The PDK used here is ASAP7 with modified .lib files: the timing, capacitance and power values were changed, while the .lef, .gds and wire RC files are unchanged. All results below are for the modified .lib, and differ from what the original PDK gives.

==> src/rtl/axi4_burst_splitter_pkg.sv <==
// Shared AXI4 address-channel constants, size encoding and splitter FSM states.
// Used by axi4_burst_splitter and axi4_burst_len_calc.
package axi4_burst_splitter_pkg;

   localparam int AXI4_MAX_BURST_LEN = 256;
   localparam int AXI4_4K_BYTES      = 4096;

   localparam logic [1:0] AXI4_BURST_INCR = 2'b01;

   typedef enum logic [2:0] {
      AXI4_SIZE_1B   = 3'd0,
      AXI4_SIZE_2B   = 3'd1,
      AXI4_SIZE_4B   = 3'd2,
      AXI4_SIZE_8B   = 3'd3,
      AXI4_SIZE_16B  = 3'd4,
      AXI4_SIZE_32B  = 3'd5,
      AXI4_SIZE_64B  = 3'd6,
      AXI4_SIZE_128B = 3'd7
   } axi4_size_e;

   function automatic axi4_size_e axi4_bytes_to_size(input int bytes);
      case (bytes)
         2:       return AXI4_SIZE_2B;
         4:       return AXI4_SIZE_4B;
         8:       return AXI4_SIZE_8B;
         16:      return AXI4_SIZE_16B;
         32:      return AXI4_SIZE_32B;
         64:      return AXI4_SIZE_64B;
         128:     return AXI4_SIZE_128B;
         default: return AXI4_SIZE_1B;
      endcase
   endfunction

   typedef enum logic [1:0] {
      ST_IDLE  = 2'd0,
      ST_CALC  = 2'd1,
      ST_ISSUE = 2'd2,
      ST_FIN   = 2'd3
   } splitter_state_e;

endpackage

==> src/rtl/axi4_burst_len_calc.sv <==
// Combinational length of the next INCR burst: min(remaining, 256, beats to the
// next 4 KB boundary), plus a flag saying the 4 KB term was the limiting one.
module axi4_burst_len_calc
   import axi4_burst_splitter_pkg::*;
#(
   parameter int DATA_WIDTH_P  = 64,
   parameter int BEATS_WIDTH_P = 24
) (
   input  logic [11:0]              cur_addr_lo,
   input  logic [BEATS_WIDTH_P-1:0] remaining,
   output logic [8:0]               n,
   output logic                     limited_4k
);

   localparam int SIZE_LOG2 = int'(axi4_bytes_to_size(DATA_WIDTH_P / 8));

   logic [12:0] bytes_to_4k;
   logic [12:0] beats_to_4k;
   logic [8:0]  cap;

   always_comb begin
      // 13-bit subtraction so an address on a boundary yields a full 4096 bytes
      bytes_to_4k = 13'(AXI4_4K_BYTES) - {1'b0, cur_addr_lo};
      beats_to_4k = bytes_to_4k >> SIZE_LOG2;

      if (remaining > BEATS_WIDTH_P'(AXI4_MAX_BURST_LEN)) begin
         cap = 9'(AXI4_MAX_BURST_LEN);
      end else begin
         cap = remaining[8:0];
      end

      if ({4'b0000, cap} > beats_to_4k) begin
         n          = beats_to_4k[8:0];
         limited_4k = 1'b1;
      end else begin
         n          = cap;
         limited_4k = 1'b0;
      end
   end

endmodule

==> src/rtl/axi4_burst_splitter.sv <==
// Splits a linear (addr, beats) request into AXI4 INCR bursts of <=256 beats that
// never cross 4 KB. Optional statistics counters: AXI4_BURST_SPLITTER_STATS_EN.
module axi4_burst_splitter
   import axi4_burst_splitter_pkg::*;
#(
   parameter int ID_WIDTH_P    = 4,
   parameter int ADDR_WIDTH_P  = 32,
   parameter int DATA_WIDTH_P  = 64,
   parameter int BEATS_WIDTH_P = 24
) (
   input  logic                     clk,
   input  logic                     rst,
   input  logic                     req_valid,
   output logic                     req_ready,
   input  logic [ID_WIDTH_P-1:0]    req_id,
   input  logic [ADDR_WIDTH_P-1:0]  req_addr,
   input  logic [BEATS_WIDTH_P-1:0] req_beats,
   output logic [ID_WIDTH_P-1:0]    axid,
   output logic [ADDR_WIDTH_P-1:0]  axaddr,
   output logic [7:0]               axlen,
   output logic [2:0]               axsize,
   output logic [1:0]               axburst,
   output logic                     axvalid,
   input  logic                     axready,
`ifdef AXI4_BURST_SPLITTER_STATS_EN
   output logic [15:0]              sr_burst_count,
   output logic [15:0]              sr_split_4k_count,
`endif
   output logic                     done
);

   localparam int SIZE_LOG2 = int'(axi4_bytes_to_size(DATA_WIDTH_P / 8));
   localparam logic [2:0] AXSIZE_C = 3'(axi4_bytes_to_size(DATA_WIDTH_P / 8));
   localparam logic [ADDR_WIDTH_P-1:0] ADDR_ALIGN_MASK = {ADDR_WIDTH_P{1'b1}} << SIZE_LOG2;

   splitter_state_e          state_q, state_d;
   logic                     req_ready_q, req_ready_d;
   logic                     done_q, done_d;
   logic                     axvalid_q, axvalid_d;
   logic [ID_WIDTH_P-1:0]    axid_q, axid_d;
   logic [ADDR_WIDTH_P-1:0]  axaddr_q, axaddr_d;
   logic [7:0]               axlen_q, axlen_d;
   logic [ADDR_WIDTH_P-1:0]  cur_addr_q, cur_addr_d;
   logic [BEATS_WIDTH_P-1:0] remaining_q, remaining_d;

   logic [8:0] burst_n;
   logic       burst_limited_4k;
   logic       req_hs;
   logic       ax_hs;

   axi4_burst_len_calc #(
      .DATA_WIDTH_P  (DATA_WIDTH_P),
      .BEATS_WIDTH_P (BEATS_WIDTH_P)
   ) u_len_calc (
      .cur_addr_lo (cur_addr_q[11:0]),
      .remaining   (remaining_q),
      .n           (burst_n),
      .limited_4k  (burst_limited_4k)
   );

   assign req_hs = (state_q == ST_IDLE) && req_valid && req_ready_q;
   assign ax_hs  = (state_q == ST_ISSUE) && axvalid_q && axready;

   always_comb begin
      state_d     = state_q;
      req_ready_d = 1'b0;
      done_d      = 1'b0;
      axvalid_d   = axvalid_q;
      axid_d      = axid_q;
      axaddr_d    = axaddr_q;
      axlen_d     = axlen_q;
      cur_addr_d  = cur_addr_q;
      remaining_d = remaining_q;

      case (state_q)
         ST_IDLE: begin
            req_ready_d = 1'b1;
            if (req_hs) begin
               req_ready_d = 1'b0;
               axid_d      = req_id;
               cur_addr_d  = req_addr & ADDR_ALIGN_MASK;
               remaining_d = req_beats;
               state_d     = (req_beats != '0) ? ST_CALC : ST_FIN;
            end
         end
         ST_CALC: begin
            axaddr_d    = cur_addr_q;
            axlen_d     = 8'(burst_n - 9'd1);
            axvalid_d   = 1'b1;
            cur_addr_d  = cur_addr_q + (ADDR_WIDTH_P'(burst_n) << SIZE_LOG2);
            remaining_d = remaining_q - BEATS_WIDTH_P'(burst_n);
            state_d     = ST_ISSUE;
         end
         ST_ISSUE: begin
            if (ax_hs) begin
               axvalid_d = 1'b0;
               state_d   = (remaining_q != '0) ? ST_CALC : ST_FIN;
            end
         end
         ST_FIN: begin
            done_d  = 1'b1;
            state_d = ST_IDLE;
         end
         default: state_d = ST_IDLE;
      endcase
   end

   always_ff @(posedge clk) begin
      if (rst) begin
         state_q     <= ST_IDLE;
         req_ready_q <= 1'b0;
         done_q      <= 1'b0;
         axvalid_q   <= 1'b0;
         axid_q      <= '0;
         axaddr_q    <= '0;
         axlen_q     <= '0;
         cur_addr_q  <= '0;
         remaining_q <= '0;
      end else begin
         state_q     <= state_d;
         req_ready_q <= req_ready_d;
         done_q      <= done_d;
         axvalid_q   <= axvalid_d;
         axid_q      <= axid_d;
         axaddr_q    <= axaddr_d;
         axlen_q     <= axlen_d;
         cur_addr_q  <= cur_addr_d;
         remaining_q <= remaining_d;
      end
   end

`ifdef AXI4_BURST_SPLITTER_STATS_EN
   logic [15:0] sr_burst_count_q, sr_burst_count_d;
   logic [15:0] sr_split_4k_count_q, sr_split_4k_count_d;

   // Split count is taken when the burst length is decided, not at handshake
   always_comb begin
      sr_burst_count_d    = sr_burst_count_q;
      sr_split_4k_count_d = sr_split_4k_count_q;
      if (ax_hs && (sr_burst_count_q != 16'hFFFF)) begin
         sr_burst_count_d = sr_burst_count_q + 16'd1;
      end
      if ((state_q == ST_CALC) && burst_limited_4k && (sr_split_4k_count_q != 16'hFFFF)) begin
         sr_split_4k_count_d = sr_split_4k_count_q + 16'd1;
      end
   end

   always_ff @(posedge clk) begin
      if (rst) begin
         sr_burst_count_q    <= '0;
         sr_split_4k_count_q <= '0;
      end else begin
         sr_burst_count_q    <= sr_burst_count_d;
         sr_split_4k_count_q <= sr_split_4k_count_d;
      end
   end

   assign sr_burst_count    = sr_burst_count_q;
   assign sr_split_4k_count = sr_split_4k_count_q;
`else
   logic unused_limited_4k;
   assign unused_limited_4k = burst_limited_4k;
`endif

   assign req_ready = req_ready_q;
   assign done      = done_q;
   assign axvalid   = axvalid_q;
   assign axid      = axid_q;
   assign axaddr    = axaddr_q;
   assign axlen     = axlen_q;
   assign axsize    = AXSIZE_C;
   assign axburst   = AXI4_BURST_INCR;

endmodule
==> config.mk <==
export PLATFORM = asap7
export DESIGN_NAME = axi4_burst_splitter
export DESIGN_NICKNAME = d
export VERILOG_FILES = /design/src/rtl/axi4_burst_splitter_pkg.sv /design/src/rtl/axi4_burst_len_calc.sv /design/src/rtl/axi4_burst_splitter.sv
export SDC_FILE = /design/constraint.sdc
export NUM_CORES = 1
export LEC_CHECK = 0
export ABC_AREA = 0
export BUFFER_PORTS_ARGS = -buffer_cell BUFx2_ASAP7_75t_R
export CORE_ASPECT_RATIO = 0.5
export CORE_UTILIZATION = 60
export CORNER = TC
export CTS_CLUSTER_DIAMETER = 15
export DETAILED_ROUTE_END_ITERATION = 10
export PLACE_DENSITY_LB_ADDON = 0.08
export RECOVER_POWER = 100
export SKIP_LAST_GASP = 1
export SLEW_MARGIN = 20
export SYNTH_ARGS = -nofsm -noshare
export SYNTH_HDL_FRONTEND = slang
export SYNTH_SLANG_ARGS = --single-unit
export TC_NLDM_LIB_FILES = /design/modified/asap7sc7p5t_AO_RVT_TT_nldm_211120.lib /design/modified/asap7sc7p5t_INVBUF_RVT_TT_nldm_220122.lib /design/modified/asap7sc7p5t_OA_RVT_TT_nldm_211120.lib /design/modified/asap7sc7p5t_SIMPLE_RVT_TT_nldm_211120.lib /design/modified/asap7sc7p5t_SEQ_RVT_TT_nldm_220123.lib
==> constraint.sdc <==
# times in ps, capacitances in fF
create_clock -name clk -period 680 [get_ports clk]
set_clock_uncertainty 20 [all_clocks]
set_input_delay 0 -clock clk [delete_from_list [all_inputs] [get_ports clk]]
set_output_delay 0 -clock clk [all_outputs]
set_load 1 [all_outputs]
==> asap7_excerpts/config.mk <==
# Some lines of asap7/config.mk
# The design's config.mk overrides what is set with ?=.
export DONT_USE_CELLS          = *x1p*_ASAP7* *xp*_ASAP7*
export DONT_USE_CELLS          += SDF* ICG*
export IO_PLACER_H             ?= M4
export IO_PLACER_V             ?= M5
export PLACE_DENSITY ?= 0.60
export MIN_ROUTING_LAYER       ?= M2
export MIN_CLK_ROUTING_LAYER   ?= M4
export MAX_ROUTING_LAYER       ?= M7
==> asap7_excerpts/tech.lef <==
# Some lines of asap7/lef/asap7_tech_1x_201209.lef
LAYER M2
  TYPE ROUTING ;
  DIRECTION HORIZONTAL ;
  WIDTH 0.018 ;
  PITCH 0.045 0.036 ;
END M2
LAYER M3
  TYPE ROUTING ;
  DIRECTION VERTICAL ;
  PITCH 0.036 ;
  WIDTH 0.018 ;
END M3
LAYER M4
  TYPE ROUTING ;
  DIRECTION HORIZONTAL ;
  PITCH 0.048 ;
  WIDTH 0.024 ;
END M4
LAYER M5
  TYPE ROUTING ;
  DIRECTION VERTICAL ;
  PITCH 0.048 ;
  WIDTH 0.024 ;
END M5
LAYER M6
  TYPE ROUTING ;
  DIRECTION HORIZONTAL ;
  PITCH 0.064 ;
  WIDTH 0.032 ;
END M6
LAYER M7
  TYPE ROUTING ;
  DIRECTION VERTICAL ;
  PITCH 0.064 ;
  WIDTH 0.032 ;
  TYPE ROUTING ;
  DIRECTION VERTICAL ;
END M7
# Some lines of asap7/lef/asap7sc7p5t_28_R_1x_220121a.lef
SITE asap7sc7p5t
  CLASS CORE ;
  SIZE 0.054 BY 0.270 ;
END asap7sc7p5t
==> asap7_excerpts/setRC.tcl <==
# Some lines of asap7/setRC.tcl
# Resistance in kohm and capacitance in fF, per um of wire. Final timing uses extracted values instead.
set_layer_rc -layer M2 -resistance 4.62311E-02 -capacitance 1.84542E-01
set_layer_rc -layer M3 -resistance 3.63251E-02 -capacitance 1.53955E-01
set_layer_rc -layer M4 -resistance 2.03083E-02 -capacitance 1.89434E-01
set_layer_rc -layer M5 -resistance 1.93005E-02 -capacitance 1.71593E-01
set_layer_rc -layer M6 -resistance 1.18619E-02 -capacitance 1.76146E-01
set_layer_rc -layer M7 -resistance 1.25311E-02 -capacitance 1.47030E-01
set_wire_rc -signal -resistance 3.23151E-02 -capacitance 1.73323E-01
set_wire_rc -clock -resistance 5.13971E-02 -capacitance 1.44549E-01
==> asap7_excerpts/modified/cells.lib <==
/* Modified .lib (not the original ASAP7 values) */
/* Excerpt of the modified library that the flow read. Cells: for some kinds of gate, the type with
   the most total area after synthesis (run 1). It also covers part of the worst setup path after
   layout (run 1). Some of that path's arcs have their delay table, with only the index points near
   the path's slews and loads. Where several tables fit an arc's edges, the slowest sets its delay;
   tables that set no delay on this path are left out. The other tables are samples, cut to their
   first index points. Units and nominal conditions, the same in each file, are given once. Other
   cells, attributes and tables are omitted. */
/* /design/modified/asap7sc7p5t_AO_RVT_TT_nldm_211120.lib (modified) */
library (asap7sc7p5t_AO_RVT_TT_nldm_211120) {
  delay_model : table_lookup;
  capacitive_load_unit (1,ff);
  leakage_power_unit : "1pW";
  time_unit : "1ps";
  voltage_unit : "1V";
  nom_voltage : 0.7;
  lu_table_template (delay_template_7x7_x1) {
    variable_1 : input_net_transition;
    variable_2 : total_output_net_capacitance;
  }
  power_lut_template (power_template_7x7_x1) {
    variable_1 : input_transition_time;
    variable_2 : total_output_net_capacitance;
  }
  cell (AO21x1_ASAP7_75t_R) {
    area : 0.08748;
    leakage_power () {
      value : 155.306;
    }
    pin (Y) {
      direction : output;
      function : "(A1 * A2) + (B)";
      timing () {
        related_pin : "B";
        timing_sense : positive_unate;
        timing_type : combinational;
        when : "(!A1 * A2)";
        cell_rise (delay_template_7x7_x1) {
          index_1 ("40, 80");
          index_2 ("2.88, 5.76");
          values ( \
            "27.2673, 37.1735", \
            "32.1442, 42.0625" \
          );
        }
      }
      internal_power () {
        related_pin : "B";
        when : "(!A1 * !A2)";
        rise_power (power_template_7x7_x1) {
          index_1 ("5, 10");
          index_2 ("0.72, 1.44");
          values ( \
            "0.0717611, 0.0746395", \
            "0.0688075, 0.0715233" \
          );
        }
      }
    }
    pin (A1) {
      direction : input;
      capacitance : 0.539344;
      rise_capacitance : 0.539344;
      fall_capacitance : 0.531055;
    }
    pin (A2) {
      direction : input;
      capacitance : 0.552919;
      rise_capacitance : 0.552919;
      fall_capacitance : 0.552522;
    }
    pin (B) {
      direction : input;
      capacitance : 0.553615;
      rise_capacitance : 0.547575;
      fall_capacitance : 0.553615;
    }
  }
}
/* /design/modified/asap7sc7p5t_INVBUF_RVT_TT_nldm_220122.lib (modified) */
library (asap7sc7p5t_INVBUF_RVT_TT_nldm_211120) {
  lu_table_template (delay_template_7x7_x1) {
    variable_1 : input_net_transition;
    variable_2 : total_output_net_capacitance;
  }
  cell (BUFx2_ASAP7_75t_R) {
    area : 0.0729;
    leakage_power () {
      value : 133.697;
    }
    pin (Y) {
      direction : output;
      function : "A";
      timing () {
        related_pin : "A";
        timing_sense : positive_unate;
        timing_type : combinational;
        cell_fall (delay_template_7x7_x1) {
          index_1 ("5, 10, 20");
          index_2 ("1.44, 2.88, 5.76");
          values ( \
            "13.6671, 15.9231, 19.8176", \
            "14.9142, 17.1863, 21.0812", \
            "17.6374, 19.8461, 23.6915" \
          );
        }
      }
    }
    pin (A) {
      direction : input;
      capacitance : 0.528936;
      rise_capacitance : 0.528936;
      fall_capacitance : 0.528888;
    }
  }
  cell (INVx1_ASAP7_75t_R) {
    area : 0.04374;
    leakage_power () {
      value : 49.1124;
    }
    pin (Y) {
      direction : output;
      function : "!A";
      timing () {
        related_pin : "A";
        timing_sense : negative_unate;
        timing_type : combinational;
        cell_rise (delay_template_7x7_x1) {
          index_1 ("5, 10, 20");
          index_2 ("0.72, 1.44");
          values ( \
            "4.69686, 6.69205", \
            "5.91556, 7.89881", \
            "7.88338, 10.3826" \
          );
        }
      }
    }
    pin (A) {
      direction : input;
      capacitance : 0.836903;
      rise_capacitance : 0.836903;
      fall_capacitance : 0.836523;
    }
  }
}
/* /design/modified/asap7sc7p5t_OA_RVT_TT_nldm_211120.lib (modified) */
library (asap7sc7p5t_OA_RVT_TT_nldm_211120) {
  lu_table_template (delay_template_7x7_x1) {
    variable_1 : input_net_transition;
    variable_2 : total_output_net_capacitance;
  }
  power_lut_template (power_template_7x7_x1) {
    variable_1 : input_transition_time;
    variable_2 : total_output_net_capacitance;
  }
  cell (OA211x2_ASAP7_75t_R) {
    area : 0.11664;
    leakage_power () {
      value : 180.628;
    }
    pin (Y) {
      direction : output;
      function : "(A1 * B * C) + (A2 * B * C)";
      internal_power () {
        related_pin : "C";
        when : "(!A1 * A2 * B)";
        rise_power (power_template_7x7_x1) {
          index_1 ("5, 10, 20");
          index_2 ("1.44, 2.88");
          values ( \
            "0.135014, 0.139449", \
            "0.1336, 0.138134", \
            "0.132592, 0.136779" \
          );
        }
      }
    }
    pin (A1) {
      direction : input;
      capacitance : 0.546663;
      rise_capacitance : 0.541098;
      fall_capacitance : 0.546663;
    }
    pin (A2) {
      direction : input;
      capacitance : 0.578937;
      rise_capacitance : 0.578649;
      fall_capacitance : 0.578937;
    }
    pin (B) {
      direction : input;
      capacitance : 0.441069;
      rise_capacitance : 0.441069;
      fall_capacitance : 0.434055;
    }
    pin (C) {
      direction : input;
      capacitance : 0.452988;
      rise_capacitance : 0.452988;
      fall_capacitance : 0.443359;
    }
  }
  cell (OA22x2_ASAP7_75t_R) {
    area : 0.1458;
    pin (Y) {
      direction : output;
      function : "(A1 * B1) + (A1 * B2) + (A2 * B1) + (A2 * B2)";
      timing () {
        related_pin : "A1";
        timing_sense : positive_unate;
        timing_type : combinational;
        when : "(!A2 * B1 * !B2)";
        cell_rise (delay_template_7x7_x1) {
          index_1 ("10, 20");
          index_2 ("1.44, 2.88, 5.76, 11.52");
          values ( \
            "24.5174, 28.3611, 35.004, 47.2722", \
            "28.0341, 31.868, 38.4986, 50.7591" \
          );
        }
      }
    }
    pin (A1) {
      direction : input;
      capacitance : 0.612903;
      rise_capacitance : 0.605446;
      fall_capacitance : 0.612903;
    }
    pin (A2) {
      direction : input;
      capacitance : 0.656167;
      rise_capacitance : 0.656167;
      fall_capacitance : 0.65551;
    }
    pin (B1) {
      direction : input;
      capacitance : 0.56017;
      rise_capacitance : 0.560081;
      fall_capacitance : 0.56017;
    }
    pin (B2) {
      direction : input;
      capacitance : 0.621218;
      rise_capacitance : 0.621218;
      fall_capacitance : 0.613604;
    }
  }
}
/* /design/modified/asap7sc7p5t_SIMPLE_RVT_TT_nldm_211120.lib (modified) */
library (asap7sc7p5t_SIMPLE_RVT_TT_nldm_211120) {
  lu_table_template (delay_template_7x7_x1) {
    variable_1 : input_net_transition;
    variable_2 : total_output_net_capacitance;
  }
  cell (AND2x2_ASAP7_75t_R) {
    area : 0.08748;
    leakage_power () {
      value : 157.275;
    }
    pin (Y) {
      direction : output;
      function : "(A * B)";
    }
    pin (A) {
      direction : input;
      capacitance : 0.608991;
      rise_capacitance : 0.608991;
      fall_capacitance : 0.59233;
    }
    pin (B) {
      direction : input;
      capacitance : 0.663166;
      rise_capacitance : 0.662791;
      fall_capacitance : 0.663166;
    }
  }
  cell (AND4x1_ASAP7_75t_R) {
    area : 0.10206;
    pin (Y) {
      direction : output;
      function : "(A * B * C * D)";
      timing () {
        related_pin : "B";
        timing_sense : positive_unate;
        timing_type : combinational;
        cell_rise (delay_template_7x7_x1) {
          index_1 ("20, 40, 80");
          index_2 ("0.72, 1.44");
          values ( \
            "26.2466, 29.7284", \
            "29.9337, 33.4565", \
            "35.3146, 38.9204" \
          );
        }
      }
    }
    pin (A) {
      direction : input;
      capacitance : 0.749221;
      rise_capacitance : 0.747763;
      fall_capacitance : 0.749221;
    }
    pin (B) {
      direction : input;
      capacitance : 0.696176;
      rise_capacitance : 0.696176;
      fall_capacitance : 0.681873;
    }
    pin (C) {
      direction : input;
      capacitance : 0.692123;
      rise_capacitance : 0.692123;
      fall_capacitance : 0.675473;
    }
    pin (D) {
      direction : input;
      capacitance : 0.715402;
      rise_capacitance : 0.715402;
      fall_capacitance : 0.699051;
    }
  }
  cell (MAJx2_ASAP7_75t_R) {
    area : 0.13122;
    leakage_power () {
      value : 176.977;
    }
    pin (Y) {
      direction : output;
      function : "(A * B) + (A * C) + (B * C)";
      timing () {
        related_pin : "A";
        timing_sense : positive_unate;
        timing_type : combinational;
        cell_rise (delay_template_7x7_x1) {
          index_1 ("5, 10");
          index_2 ("1.44, 2.88");
          values ( \
            "13.52, 15.9191", \
            "14.4404, 16.8347" \
          );
        }
      }
    }
    pin (A) {
      direction : input;
      capacitance : 0.729094;
      rise_capacitance : 0.72865;
      fall_capacitance : 0.729094;
    }
    pin (B) {
      direction : input;
      capacitance : 1.37581;
      rise_capacitance : 1.3649;
      fall_capacitance : 1.37581;
    }
    pin (C) {
      direction : input;
      capacitance : 1.16999;
      rise_capacitance : 1.16999;
      fall_capacitance : 1.16898;
    }
  }
  cell (NAND2x1_ASAP7_75t_R) {
    area : 0.08748;
    leakage_power () {
      value : 130.467;
    }
    pin (Y) {
      direction : output;
      function : "(!A) + (!B)";
      timing () {
        related_pin : "A";
        timing_sense : negative_unate;
        timing_type : combinational;
        cell_rise (delay_template_7x7_x1) {
          index_1 ("5, 10, 20");
          index_2 ("0.72, 1.44, 2.88");
          values ( \
            "10.3771, 13.3413, 19.1228", \
            "12.0925, 15.154, 20.9162", \
            "15.7507, 18.7545, 24.5881" \
          );
        }
      }
    }
    pin (A) {
      direction : input;
      capacitance : 1.43577;
      rise_capacitance : 1.43577;
      fall_capacitance : 1.38326;
    }
    pin (B) {
      direction : input;
      capacitance : 1.43598;
      rise_capacitance : 1.43382;
      fall_capacitance : 1.43598;
    }
  }
  cell (NOR2x1_ASAP7_75t_R) {
    area : 0.08748;
    leakage_power () {
      value : 91.0897;
    }
    pin (Y) {
      direction : output;
      function : "(!A * !B)";
      timing () {
        related_pin : "A";
        timing_sense : negative_unate;
        timing_type : combinational;
        cell_rise (delay_template_7x7_x1) {
          index_1 ("5, 10, 20");
          index_2 ("0.72, 1.44, 2.88");
          values ( \
            "8.64141, 11.2537, 16.3999", \
            "10.0414, 12.6743, 17.8473", \
            "12.2642, 15.1939, 20.3946" \
          );
        }
      }
    }
    pin (A) {
      direction : input;
      capacitance : 1.43194;
      rise_capacitance : 1.37815;
      fall_capacitance : 1.43194;
    }
    pin (B) {
      direction : input;
      capacitance : 1.45457;
      rise_capacitance : 1.45457;
      fall_capacitance : 1.45104;
    }
  }
  cell (OR2x2_ASAP7_75t_R) {
    area : 0.08748;
    pin (Y) {
      direction : output;
      function : "(A) + (B)";
      timing () {
        related_pin : "A";
        timing_sense : positive_unate;
        timing_type : combinational;
        cell_fall (delay_template_7x7_x1) {
          index_1 ("10, 20");
          index_2 ("2.88, 5.76");
          values ( \
            "25.0001, 30.0643", \
            "27.3186, 32.3794" \
          );
        }
      }
    }
    pin (A) {
      direction : input;
      capacitance : 0.663799;
      rise_capacitance : 0.64905;
      fall_capacitance : 0.663799;
    }
    pin (B) {
      direction : input;
      capacitance : 0.682201;
      rise_capacitance : 0.682201;
      fall_capacitance : 0.680622;
    }
  }
  cell (OR3x1_ASAP7_75t_R) {
    area : 0.08748;
    leakage_power () {
      value : 121.507;
    }
    pin (Y) {
      direction : output;
      function : "(A) + (B) + (C)";
    }
    pin (A) {
      direction : input;
      capacitance : 0.774877;
      rise_capacitance : 0.774877;
      fall_capacitance : 0.77213;
    }
    pin (B) {
      direction : input;
      capacitance : 0.724511;
      rise_capacitance : 0.709683;
      fall_capacitance : 0.724511;
    }
    pin (C) {
      direction : input;
      capacitance : 0.724886;
      rise_capacitance : 0.708675;
      fall_capacitance : 0.724886;
    }
  }
  cell (TIEHIx1_ASAP7_75t_R) {
    area : 0.04374;
    leakage_power () {
      value : 1.06097;
    }
    pin (H) {
      direction : output;
      function : "1";
    }
  }
  cell (XNOR2x2_ASAP7_75t_R) {
    area : 0.16038;
    leakage_power () {
      value : 175.037;
    }
    pin (Y) {
      direction : output;
      function : "(A * B) + (!A * !B)";
      timing () {
        related_pin : "B";
        timing_sense : negative_unate;
        timing_type : combinational;
        when : "!A";
        cell_fall (delay_template_7x7_x1) {
          index_1 ("10, 20, 40");
          index_2 ("1.44, 2.88");
          values ( \
            "35.9692, 39.6259", \
            "38.6206, 42.3018", \
            "42.5834, 46.2598" \
          );
        }
      }
    }
    pin (A) {
      direction : input;
      capacitance : 1.06019;
      rise_capacitance : 1.05555;
      fall_capacitance : 1.06019;
    }
    pin (B) {
      direction : input;
      capacitance : 1.02498;
      rise_capacitance : 1.02498;
      fall_capacitance : 0.910989;
    }
  }
}
/* /design/modified/asap7sc7p5t_SEQ_RVT_TT_nldm_220123.lib (modified) */
library (asap7sc7p5t_SEQ_RVT_TT_nldm_220123) {
  lu_table_template (delay_template_7x7) {
    variable_1 : input_net_transition;
    variable_2 : total_output_net_capacitance;
  }
  power_lut_template (passive_power_template_7x1) {
    variable_1 : input_transition_time;
  }
  cell (DFFHQNx1_ASAP7_75t_R) {
    area : 0.2916;
    leakage_power () {
      value : 227.44;
    }
    pin (QN) {
      direction : output;
      function : "IQN";
      timing () {
        related_pin : "CLK";
        timing_sense : non_unate;
        timing_type : rising_edge;
        cell_rise (delay_template_7x7) {
          index_1 ("10, 20, 40");
          index_2 ("2.88, 5.76, 11.52");
          values ( \
            "41.7709, 50.8188, 66.8905", \
            "43.9869, 53.0356, 69.107", \
            "47.6648, 56.7106, 72.7913" \
          );
        }
      }
    }
    pin (CLK) {
      direction : input;
      capacitance : 0.555441;
      rise_capacitance : 0.555126;
      fall_capacitance : 0.555441;
      internal_power () {
        when : "(!D * !QN)";
        fall_power (passive_power_template_7x1) {
          index_1 ("5, 10");
          values ( \
            "0.418901, 0.416396" \
          );
        }
      }
    }
    pin (D) {
      direction : input;
      capacitance : 0.653822;
      rise_capacitance : 0.653822;
      fall_capacitance : 0.650176;
    }
    ff (IQN,IQNN) {
      clocked_on : "CLK";
      next_state : "!D";
    }
  }
}
Results with the modified .lib:
==> Cells and area after synthesis (run 1), for the excerpt's cell types <==
{ "synth_cells_by_type": {"columns": ["lib_cell", "n", "area_um2"], "rows": [
  ["DFFHQNx1", 99, 28.868],
  ["OA211x2", 76, 8.865],
  ["AO21x1", 73, 6.386],
  ["XNOR2x2", 38, 6.094],
  ["BUFx2", 78, 5.686],
  ["INVx1", 121, 5.293],
  ["NAND2x1", 52, 4.549],
  ["OR3x1", 45, 3.937],
  ["AND2x2", 33, 2.887],
  ["AND4x1", 22, 2.245],
  ["NOR2x1", 23, 2.012],
  ["MAJx2", 9, 1.181],
  ["OR2x2", 13, 1.137],
  ["OA22x2", 5, 0.729],
  ["TIEHIx1", 1, 0.044],
  ["other types (33)", 287, 36.698],
  ["all cells", 975, 116.611]
]} }

==> Slew, load and delay along the final worst setup path (run 1) <==
Loads are pin plus wire capacitance. Wire resistance can move a delay away from a plain table lookup.
{ "layout_launch": {"path_type": "register -> register", "launch_clock_arrival_ps": 51.6} }
{ "layout_arcs": {"columns": ["lib_cell", "arc", "edge_in_out", "input_wire_delay_ps", "in_slew_ps", "load_cap_fF", "cell_delay_ps"], "rows": [
  ["DFFHQNx1", "CLK -> QN", "rise -> rise", 0.0, 25.9, 6.97, 57.3],
  ["AND4x1", "A -> Y", "rise -> rise", 0.4, 49.9, 3.86, 43.7],
  ["AO21x2", "A1 -> Y", "rise -> rise", 1.1, 36.7, 8.44, 35.8],
  ["BUFx3", "A -> Y", "rise -> rise", 1.3, 38.2, 8.54, 25.6],
  ["AND4x1", "B -> Y", "rise -> rise", 2.1, 24.1, 0.83, 27.5],
  ["OA211x2", "A2 -> Y", "rise -> rise", 0.1, 13.5, 2.01, 30.8],
  ["OA22x2", "A1 -> Y", "rise -> rise", 0.1, 17.9, 3.77, 33.0],
  ["AND3x1", "C -> Y", "rise -> rise", 0.4, 23.4, 5.73, 40.2],
  ["AO21x1", "B -> Y", "rise -> rise", 0.3, 48.2, 3.27, 29.5],
  ["BUFx6f", "A -> Y", "rise -> rise", 0.2, 29.2, 14.88, 21.3],
  ["AO31x2", "A3 -> Y", "rise -> rise", 4.3, 24.8, 6.74, 31.3],
  ["XNOR2x2", "B -> Y", "rise -> fall", 0.6, 31.4, 1.89, 42.0],
  ["OR2x2", "A -> Y", "fall -> fall", 0.1, 14.0, 2.96, 26.0],
  ["OR4x1", "D -> Y", "fall -> fall", 0.2, 14.8, 2.64, 42.7],
  ["AO21x1", "A2 -> Y", "fall -> fall", 0.4, 25.0, 12.30, 53.6],
  ["OR5x1", "D -> Y", "fall -> fall", 2.5, 80.2, 0.66, 50.3],
  ["AO32x1", "A2 -> Y", "fall -> fall", 0.1, 14.4, 0.65, 25.8],
  ["BUFx2", "A -> Y", "fall -> fall", 0.1, 9.7, 0.77, 13.8]
]} }
{ "layout_path_end": {"arrival_time_ps": 696.0, "t_required_ps": 707.7, "path_slack_ps": 11.7} }

Results with the modified .lib:
==> flow_summary.toml, run 1 <==
[run_status]
outcome = "completed"

[setup_path]
reg2reg_depth = 17
slowest_delay_ps = 57
crit_fanout = 17
cp-end-kind = "flip-flop"
rr_endpoint = "cur_addr_q[25]$_SDFFE_PP0P_"
r2r-start = "remaining_q[0]$_SDFFE_PP0P_"
cp_data_arrival_time_ps = 696
path_cells = "AND4x1 > AO21x2 > BUFx3 > AND4x1 > OA211x2 > OA22x2 > AND3x1 > AO21x1 > BUFx6f > AO31x2 > XNOR2x2 > OR2x2 > OR4x1 > AO21x1 > OR5x1 > AO32x1 > BUFx2"
rrSetupSlack_ps = 12
critical_path_class = "reg -> reg"
worst_setup_path_start_kind = "flip-flop"
critical_path.slowest_cell = "DFFHQNx1"
critical_path_required_ps = 708

[grt]
grt_pass1_vias = 9282
grtUsageTotal_pct = 13.75
grt_pass1_wl_um = 4583
overflow = 0
grt_max_degree = 61

[sta]
worst_slew_pin_slew_ps = 220.5
fin_ws_ps = 11.73
fmax_mhz = 1496
timing.final.crit_period_ps = 668.3
hold_violations = 0
worst_hold_slack_ps = 1.956
setup_viol = 0
drv_slew = 0
min_period_over_period_pct = 98.27
rsz0062_at_grt = "false"
maxSlewHeadroom_pct = 31.09
tns_ps = 0

[floorplan]
ios = 116
die_area_um2 = 257.5
die_w_um = 21.72
dieHeight_um = 11.86
core_region_area_um2 = 191.1
std_cell_rows = 36
initial_core_util_pct = 61.03

[yosys]
synthCells = 975
synth-compound-area-share_pct = 35.38
synth_fa_ha_area_share_pct = 1.363
synth-main-ff-cell = "DFFHQNx1"
synth-xor-area-share_pct = 6.214
netlist.area_leader.share_pct = 24.76
synth_comb_area_leader = "compound AO/OA/AOI/OAI gates"
ys_top_cells_by_count = "INVx1, DFFHQNx1, BUFx2, OA211x2, AO21x1"
syn_area_per_cell_um2 = 0.1196
ys_seq_area_share_pct = 24.76
netlist_area_um2 = 116.6
synth.area.top_cells = "DFFHQNx1, OA211x2, AO21x1"
ys_ff_latch = 99
synth_top_area_cell = "DFFHQNx1"
synthMostInstantiatedCell = "INVx1"
yosys_warnings = 1
yosys.area_share.simple_pct = 20.77
synth_async_sr_flop_share_pct = 0
synth.distinct_cells = 48

[drt]
dr.pass1.iters = 4
wl_um = 2927
viasPerCell = 8.115
drc = 0
drt_iter0_drc = 240
wl_per_cell_um = 2.332
via_count = 10180
ant_nets = 0

[clock_tree]
clk_latency_ps = 52
cts_tree = "done"
cts_root_buf = "BUFx4"
cts_buffers = 9
cts.sinks = 99
cts_setup_buffers = 0
postCtsHoldBufs = 154
cts_resized = 0
htree_levels = 3
clkTransAtPathRegs_ps = 26
clock_path_buffers = 2

[layout]
fillers = 1054
area_growth_pct = 14.72
diodes = 0
instances_no_fill = 1255
drive_gt1_share_pct = 46.49
final_nets = 1246

[power]
total_power_uw = 569.8
leakage_uw = 0.1321
ir_drop_mv = 1.413
power_density_mw_per_mm2 = 4260

[min_path]
min-delay-start = "req_addr[3]"
whs_path_depth = 5
holdPathEnd = "cur_addr_q[3]$_SDFFE_PP0P_"
hold_path_class = "in -> reg"

[place]
place_inst = 1086
pre_cts_slack_ps = 41.27
hpwl_um = 2013
gp_congestion = 0.5971
io_buffer_count = 104

[job]
drv_cap = 0
worst max-delay path: cells and delay by family (launching register included):
| kind | cells | cell delay, ps |
|---|---|---|
| buffers and inverters | 3 | 61 |
| AO/OA/AOI/OAI | 7 | 240 |
| flip-flops | 1 | 57 |
| AND/OR/NAND/NOR | 6 | 230 |
| XOR/XNOR | 1 | 42 |
layout make-up:
cell class	count	area, µm²	area share, %
clock buffers	11	1.341	1.003
clock inverters	3	0.2479	0.1853
inverters	121	5.293	3.956
multi-input cells	654	74.26	55.51
flip-flops and latches	99	28.87	21.58
well taps	72	2.100	1.569
tie cells	8	0.3499	0.2616
repair buffers	287	21.32	15.93
metrics by stage:
step,utilization [%],instance area [µm²]
6_report,70.02,133.8
5_1_grt,70.02,133.8
4_1_cts,70.08,133.9
3_5_place_dp,63.37,121.1
3_3_place_gp,63.37,121.1
2_1_floorplan,-,116.9
worst max path at each step:
| stage | slack, ps | from | to |
|---|---|---|---|
| after detailed placement | 41 | remaining_q[0]$_SDFFE_PP0P_ | cur_addr_q[17]$_SDFFE_PP0P_ |
| final | 12 | remaining_q[0]$_SDFFE_PP0P_ | cur_addr_q[25]$_SDFFE_PP0P_ |
| after global placement | 45 | remaining_q[0]$_SDFFE_PP0P_ | cur_addr_q[17]$_SDFFE_PP0P_ |
| after floorplan | 49 | remaining_q[1]$_SDFFE_PP0P_ | cur_addr_q[31]$_SDFFE_PP0P_ |
| after CTS | 23 | remaining_q[0]$_SDFFE_PP0P_ | cur_addr_q[25]$_SDFFE_PP0P_ |
| after global routing | 3 | remaining_q[0]$_SDFFE_PP0P_ | cur_addr_q[25]$_SDFFE_PP0P_ |
sequential cells by signal, summed over array words and instances (netlist names):
signal and count:
axaddr 29, axid 4, axlen 8, axvalid 1, cur_addr_q 29, done 1, remaining_q 24, req_ready 1
state_q 2
cells by family after synthesis:
logic type      Yosys count
fa+ha+maj                11
flops                    99
other cells               2
compound gates          340
buf+inv                 220
simple gates            258
xor+xnor                 45
power by group:
group          internal [µW]  leakage [µW]  total (µW)  switching, µW
logic                    126         0.108         313            186
registers                142        0.0219         162           19.5
clock network           27.4       0.00194        95.3           67.9
total                    296         0.132         570            274
cells in the final DEF (no fill, tap or decap), types with 23 or more instances in the layout:
cell type / n
BUFx2: 264
INVx1: 121
DFFHQNx1: 99
OA211x2: 76
AO21x1: 73
NAND2x1: 53
OR3x1: 45
OA21x2: 41
XNOR2x2: 38
AND2x2: 33
AND3x1: 31
AOI21x1: 26
OAI21x1: 23
NOR2x1: 23
routing by layer:
| metal | wire length (µm) | part of all wire, % | track usage [%] | vias up |
|---|---|---|---|---|
| M1 | - | - | - | 3865 |
| M2 | 1122 | 38 | 32.56 | 5458 |
| M3 | 1375 | 47 | 27.73 | 747 |
| M4 | 328 | 11 | 3.393 | 114 |
| M5 | 101 | 3.5 | 2.998 | 0 |
| M6 | 0 | 0 | 0 | 0 |
| M7 | 0 | 0 | 0 | - |
(Power assumes the default switching activity.)
==> inputs of run 2 (changes only) <==
--- a/config.mk
+++ b/config.mk
@@ -14,6 +14,7 @@
 export DETAILED_ROUTE_END_ITERATION = 10
 export PLACE_DENSITY_LB_ADDON = 0.08
 export RECOVER_POWER = 100
+export REMOVE_ABC_BUFFERS = 1
 export SKIP_LAST_GASP = 1
 export SLEW_MARGIN = 20
 export SYNTH_ARGS = -nofsm -noshare
Results with the modified .lib:
==> run 2 against run 1 <==
Effect of this change: final cell count grew 1.4%; largest power group unchanged; largest cell class unchanged; critical path depth shrank 1; via count grew 1.3%; die area is the same.
==> flow_summary.toml, run 2 (synthesized netlist as in run 1, its figures left out) <==
[run_status]
outcome = "completed"

[drt]
drt_iter0_drc = 226
wl_m4_um = 362
wl_um = 2940
viasPerCell = 8.104
dr.pass1.iters = 4
m3_length_um = 1386
wl_per_cell_um = 2.310
drc = 0
drt-m2-wl_um = 1109
via_count = 10320
ant_nets = 0

[clock_tree]
clkTransAtPathRegs_ps = 27
htree_levels = 3
cts_buffers = 9
cts_root_buf = "BUFx4"
cts.sinks = 99
clk_latency_ps = 53
cts_setup_buffers = 0
clock_path_buffers = 2
cts_tree = "done"

[job]
drv_cap = 0

[setup_path]
worst_setup_path_start_kind = "flip-flop"
critical_path_class = "reg -> reg"
cp_data_arrival_time_ps = 691
cp-end-kind = "flip-flop"
critical_path.slowest_cell = "DFFHQNx1"
slowest_delay_ps = 57
crit_fanout = 16
path_cells = "AND5x1 > XNOR2x2 > AND2x2 > OR5x1 > AOI22x1 > NAND3x1 > OA21x2 > BUFx2 > OA21x2 > XNOR2x1 > OR2x2 > OR4x1 > AO21x1 > OR5x1 > AO32x1 > BUFx2"
critical_path_required_ps = 712

[sta]
drv_slew = 0
fmax_mhz = 1518
setup_viol = 0
rsz0062_at_grt = "false"
fin_ws_ps = 21.45
worst_slew_pin_slew_ps = 232.9
maxSlewHeadroom_pct = 27.22
min_period_over_period_pct = 96.85
hold_violations = 0
timing.final.crit_period_ps = 658.5
worst_hold_slack_ps = 1.602

[place]
placed_cell_area_um2 = 121.2
gp_congestion = 0.6118
hpwl_um = 1956
pre_cts_slack_ps = 44.71
io_buffer_count = 104

[layout]
final_cell_mix = "BUFx2, INVx1, DFFHQNx1"
diodes = 0
drive_gt1_share_pct = 47.38
mostFrequentLayoutCell = "BUFx2"
final_nets = 1262
area_growth_pct = 15.67
postLayoutCellArea_um2 = 134.9

[grt]
grtUsageTotal_pct = 13.86
grt_max_degree = 49
grt_pass1_vias = 9295
grt_pass1_wl_um = 4612
overflow = 0

[floorplan]
std_cell_rows = 36
dieHeight_um = 11.86
die_area_um2 = 257.5
initial_core_util_pct = 61.03
die_w_um = 21.72
ios = 116
core_region_area_um2 = 191.1

[power]
power_density_mw_per_mm2 = 4248
leakage_uw = 0.1331
ir_drop_mv = 1.614

[min_path]
hold_path_class = "in -> reg"
## run 2: repair_timing
action                                  in CTS  in global routing
gates resized for setup                      0                  1
hold buffers                               167                  2
endpoints found under the setup margin       0                  1
endpoints found under the hold margin       65                  2
## run 2: cell type report
type / count / area (µm²)
tie: 8 / 0.3499
sequential: 99 / 28.87
timing repair buffer: 303 / 22.44
clock buffer: 11 / 1.123
tap: 72 / 2.100
inverter: 121 / 5.293
multi-input combinational: 654 / 74.27
fill: 1063 / 56.18
clock inverter: 5 / 0.4374
## run 2: routing by layer
layer	up-vias	share of wire [%]	track usage (%)
M7	-	0	0
M2	5473	38	32.92
M4	114	12	4.006
M5	2	2.8	2.586
M1	3896	-	-
M6	0	0	0
M3	831	47	27.69
## run 2: path summary, 6_finish.rpt
path                                                  from                     endpoint  slack [ps]  depth (start not counted)
worst max-delay path            cur_addr_q[5]$_SDFFE_PP0P_  cur_addr_q[25]$_SDFFE_PP0P_          21                         16
worst min-delay path                          req_addr[11]  cur_addr_q[11]$_SDFFE_PP0P_           2                          6
worst max register to register  cur_addr_q[5]$_SDFFE_PP0P_  cur_addr_q[25]$_SDFFE_PP0P_          21                         16
worst min register to register       axlen[5]$_SDFFE_PP0P_        axlen[5]$_SDFFE_PP0P_          25                          1
## run 2: report_power, final
group	switching (µW)	total, µW	leakage, µW	internal, µW
Combinational	188	316	0.110	128
Sequential	18.6	161	0.0219	142
Clock	72.5	96.4	0.00178	23.9
## run 2: worst max-delay path, delay by kind of cell, from the launching register on
family,cells,cell delay (ps)
xor+xnor,2,80
buf+inv,2,46
simple gates,7,269
flops,1,57
compound gates,5,177
## run 2: metrics by stage
stage / setup TNS [ps] / total power, µW / util [%] / std cells
global route: 0 / 592.0 / 70.60 / 1273
detailed placement: 0 / 462.5 / 63.46 / 1088
finish: 0 / 573.0 / 70.60 / 1273
floorplan: -505.3 / 413.8 / - / 882
CTS: 0 / 570.2 / 70.65 / 1271
global placement: 0 / 460.0 / 63.46 / 1088
==> inputs of run 3 (changes only) <==
--- a/config.mk
+++ b/config.mk
@@ -6,12 +6,13 @@
 export NUM_CORES = 1
 export LEC_CHECK = 0
 export ABC_AREA = 0
-export BUFFER_PORTS_ARGS = -buffer_cell BUFx2_ASAP7_75t_R
 export CORE_ASPECT_RATIO = 0.5
-export CORE_UTILIZATION = 60
+export CORE_UTILIZATION = 64
 export CORNER = TC
 export CTS_CLUSTER_DIAMETER = 15
 export DETAILED_ROUTE_END_ITERATION = 10
+export DONT_BUFFER_PORTS = 1
+export GPL_TIMING_DRIVEN = 0
 export PLACE_DENSITY_LB_ADDON = 0.08
 export RECOVER_POWER = 100
 export REMOVE_ABC_BUFFERS = 1
Results with the modified .lib:
==> run 3 against run 2 <==
Effect of this change: die area is 5.4% lower; core utilization is 2.7 points higher; wire length is 2.4% higher; sequential share of layout area is 0.56 points higher; sequential power is 6% higher; non-clock buffer count is 59 lower.
==> flow_summary.toml, run 3 (synthesized netlist as in run 1, its figures left out) <==
[sta]
min_period_over_period_pct = 98.83
drv_slew = 0
setup_viol = 0
maxSlewHeadroom_pct = 26.12
worst_slew_pin_slew_ps = 236.4
fin_ws_ps = 7.954
worst_hold_slack_ps = 1.107
timing.final.crit_period_ps = 672.0
hold_violations = 0
fmax_mhz = 1488
rsz0062_at_grt = "true"

[layout]
mostFrequentLayoutCell = "BUFx2"
final_cell_mix = "BUFx2, INVx1, DFFHQNx1"
diodes = 0
fillers = 962
multi_input_comb_area_um2 = 74.46
drive_gt1_share_pct = 45.84
area_growth_pct = 13.18
final_nets = 1204
regArea_um2 = 28.99

[place]
pre_cts_slack_ps = -134.6
gp_congestion = 0.6058
io_buffer_count = 0
hpwl_um = 1968

[clock_tree]
cts_buffers = 9
cts_root_buf = "BUFx4"
clkTransAtPathRegs_ps = 27
cts_tree = "done"
cts.sinks = 99
htree_levels = 3
clock_path_buffers = 2
clk_latency_ps = 52

[grt]
overflow = 0
grt_pass1_vias = 9085
grt_max_degree = 56
grt_pass1_wl_um = 4548
grtUsageTotal_pct = 14.55

[min_path]
hold_path_class = "in -> reg"

[setup_path]
critical_path.slowest_cell = "AND4x2"
slowest_delay_ps = 54
critical_path_class = "reg -> reg"
worst_setup_path_start_kind = "flip-flop"
cp-end-kind = "flip-flop"
crit_top_cell = "OR5x1"
crit_family = "simple AND/OR/NAND/NOR gates"
crit_buf_inv = 1
path_cells = "AND4x1 > AND4x2 > NAND2x2 > OR5x1 > AOI22x1 > NAND3x1 > OA21x2 > OR3x1 > OAI21x1 > BUFx3 > FAx1 > MAJx2 > OA211x2 > OR4x1 > AO21x2 > OR5x1 > AO32x1"
crit_fanout = 12
cp_data_arrival_time_ps = 700
critical_path_required_ps = 708

[drt]
wl_per_cell_um = 2.481
wl_um = 3010
ant_nets = 0
drc = 0
viasPerCell = 8.494
dr.pass1.iters = 4
drt-m2-wl_um = 1053
drt_iter0_drc = 237
via_count = 10300
m3_length_um = 1426
wl_m4_um = 428

[floorplan]
dieHeight_um = 11.55
die_area_um2 = 243.5
std_cell_rows = 35
core_region_area_um2 = 180.1
ios = 116
die_w_um = 21.09
initial_core_util_pct = 64.73

[power]
leakage_uw = 0.1327
ir_drop_mv = 1.617
power_density_mw_per_mm2 = 4345

[run_status]
outcome = "completed"

[job]
drv_cap = 0
==> run 3: worst register-to-register path, delay by kind of cell, from the launching register on <==
kind / cells / stage delay, ps
and+or+nand+nor: 8 / 350
AOI/OAI and AO/OA: 6 / 184
DFF: 1 / 53
adders and majority gates: 2 / 44
buffers and inverters: 1 / 17
==> run 3: path summary, 6_finish.rpt <==
path / startpoint / to / slack, ps / cells past startpoint
worst max-delay path: remaining_q[20]$_SDFFE_PP0P_ / cur_addr_q[25]$_SDFFE_PP0P_ / 8 / 17
worst min-delay path: req_beats[8] / remaining_q[8]$_SDFFE_PP0P_ / 1 / 7
worst max register to register: remaining_q[20]$_SDFFE_PP0P_ / cur_addr_q[25]$_SDFFE_PP0P_ / 8 / 17
worst min register to register: axlen[5]$_SDFFE_PP0P_ / axlen[5]$_SDFFE_PP0P_ / 23 / 1
==> run 3: repair_timing <==
action,4_1_cts,5_1_grt
hold buffers,197,25
gates resized for setup,7,3
endpoints found under the setup margin,33,15
endpoints found under the hold margin,81,16
cloned,1,0
setup buffers,4,8
pin swaps,3,3
==> run 3: report_power, final <==
group	internal, µW	switching [µW]
registers	143	28.1
clock network	23.8	70.9
logic	128	180
total	295	279
==> run 3: layout make-up <==
class	count	share of cell area, %
Multi-Input combinational cell	655	56.42
Sequential cell	99	21.96
Timing Repair Buffer	244	14.60
Inverter	121	4.032
Tap cell	70	1.547
Clock buffer	11	0.8506
Clock inverter	5	0.3204
Tie cell	8	0.2651
==> run 3: metrics by stage <==
step / TNS (ps) / util [%] / instances / instance area [µm²] / power (µW)
after CTS: 0 / 71.81 / 1180 / 129.4 / 564.5
after global placement: -4971 / 61.55 / 952 / 110.9 / 444.6
after detailed placement: -2487 / 62.68 / 962 / 112.9 / 448.9
after global routing: -0.9541 / 73.27 / 1213 / 132.0 / 590.5
final: 0 / 73.27 / 1213 / 132.0 / 573.4
after floorplan: -505.3 / - / 882 / 108.8 / 413.8
==> run 3: routing by layer <==
metal	vias up	GRT usage (%)	share of wire [%]
M1	3782	-	-
M2	5505	34.69	35
M3	895	29.28	47
M4	119	3.767	14
M5	2	3.006	3.4
M6	0	0	0
M7	-	0	0
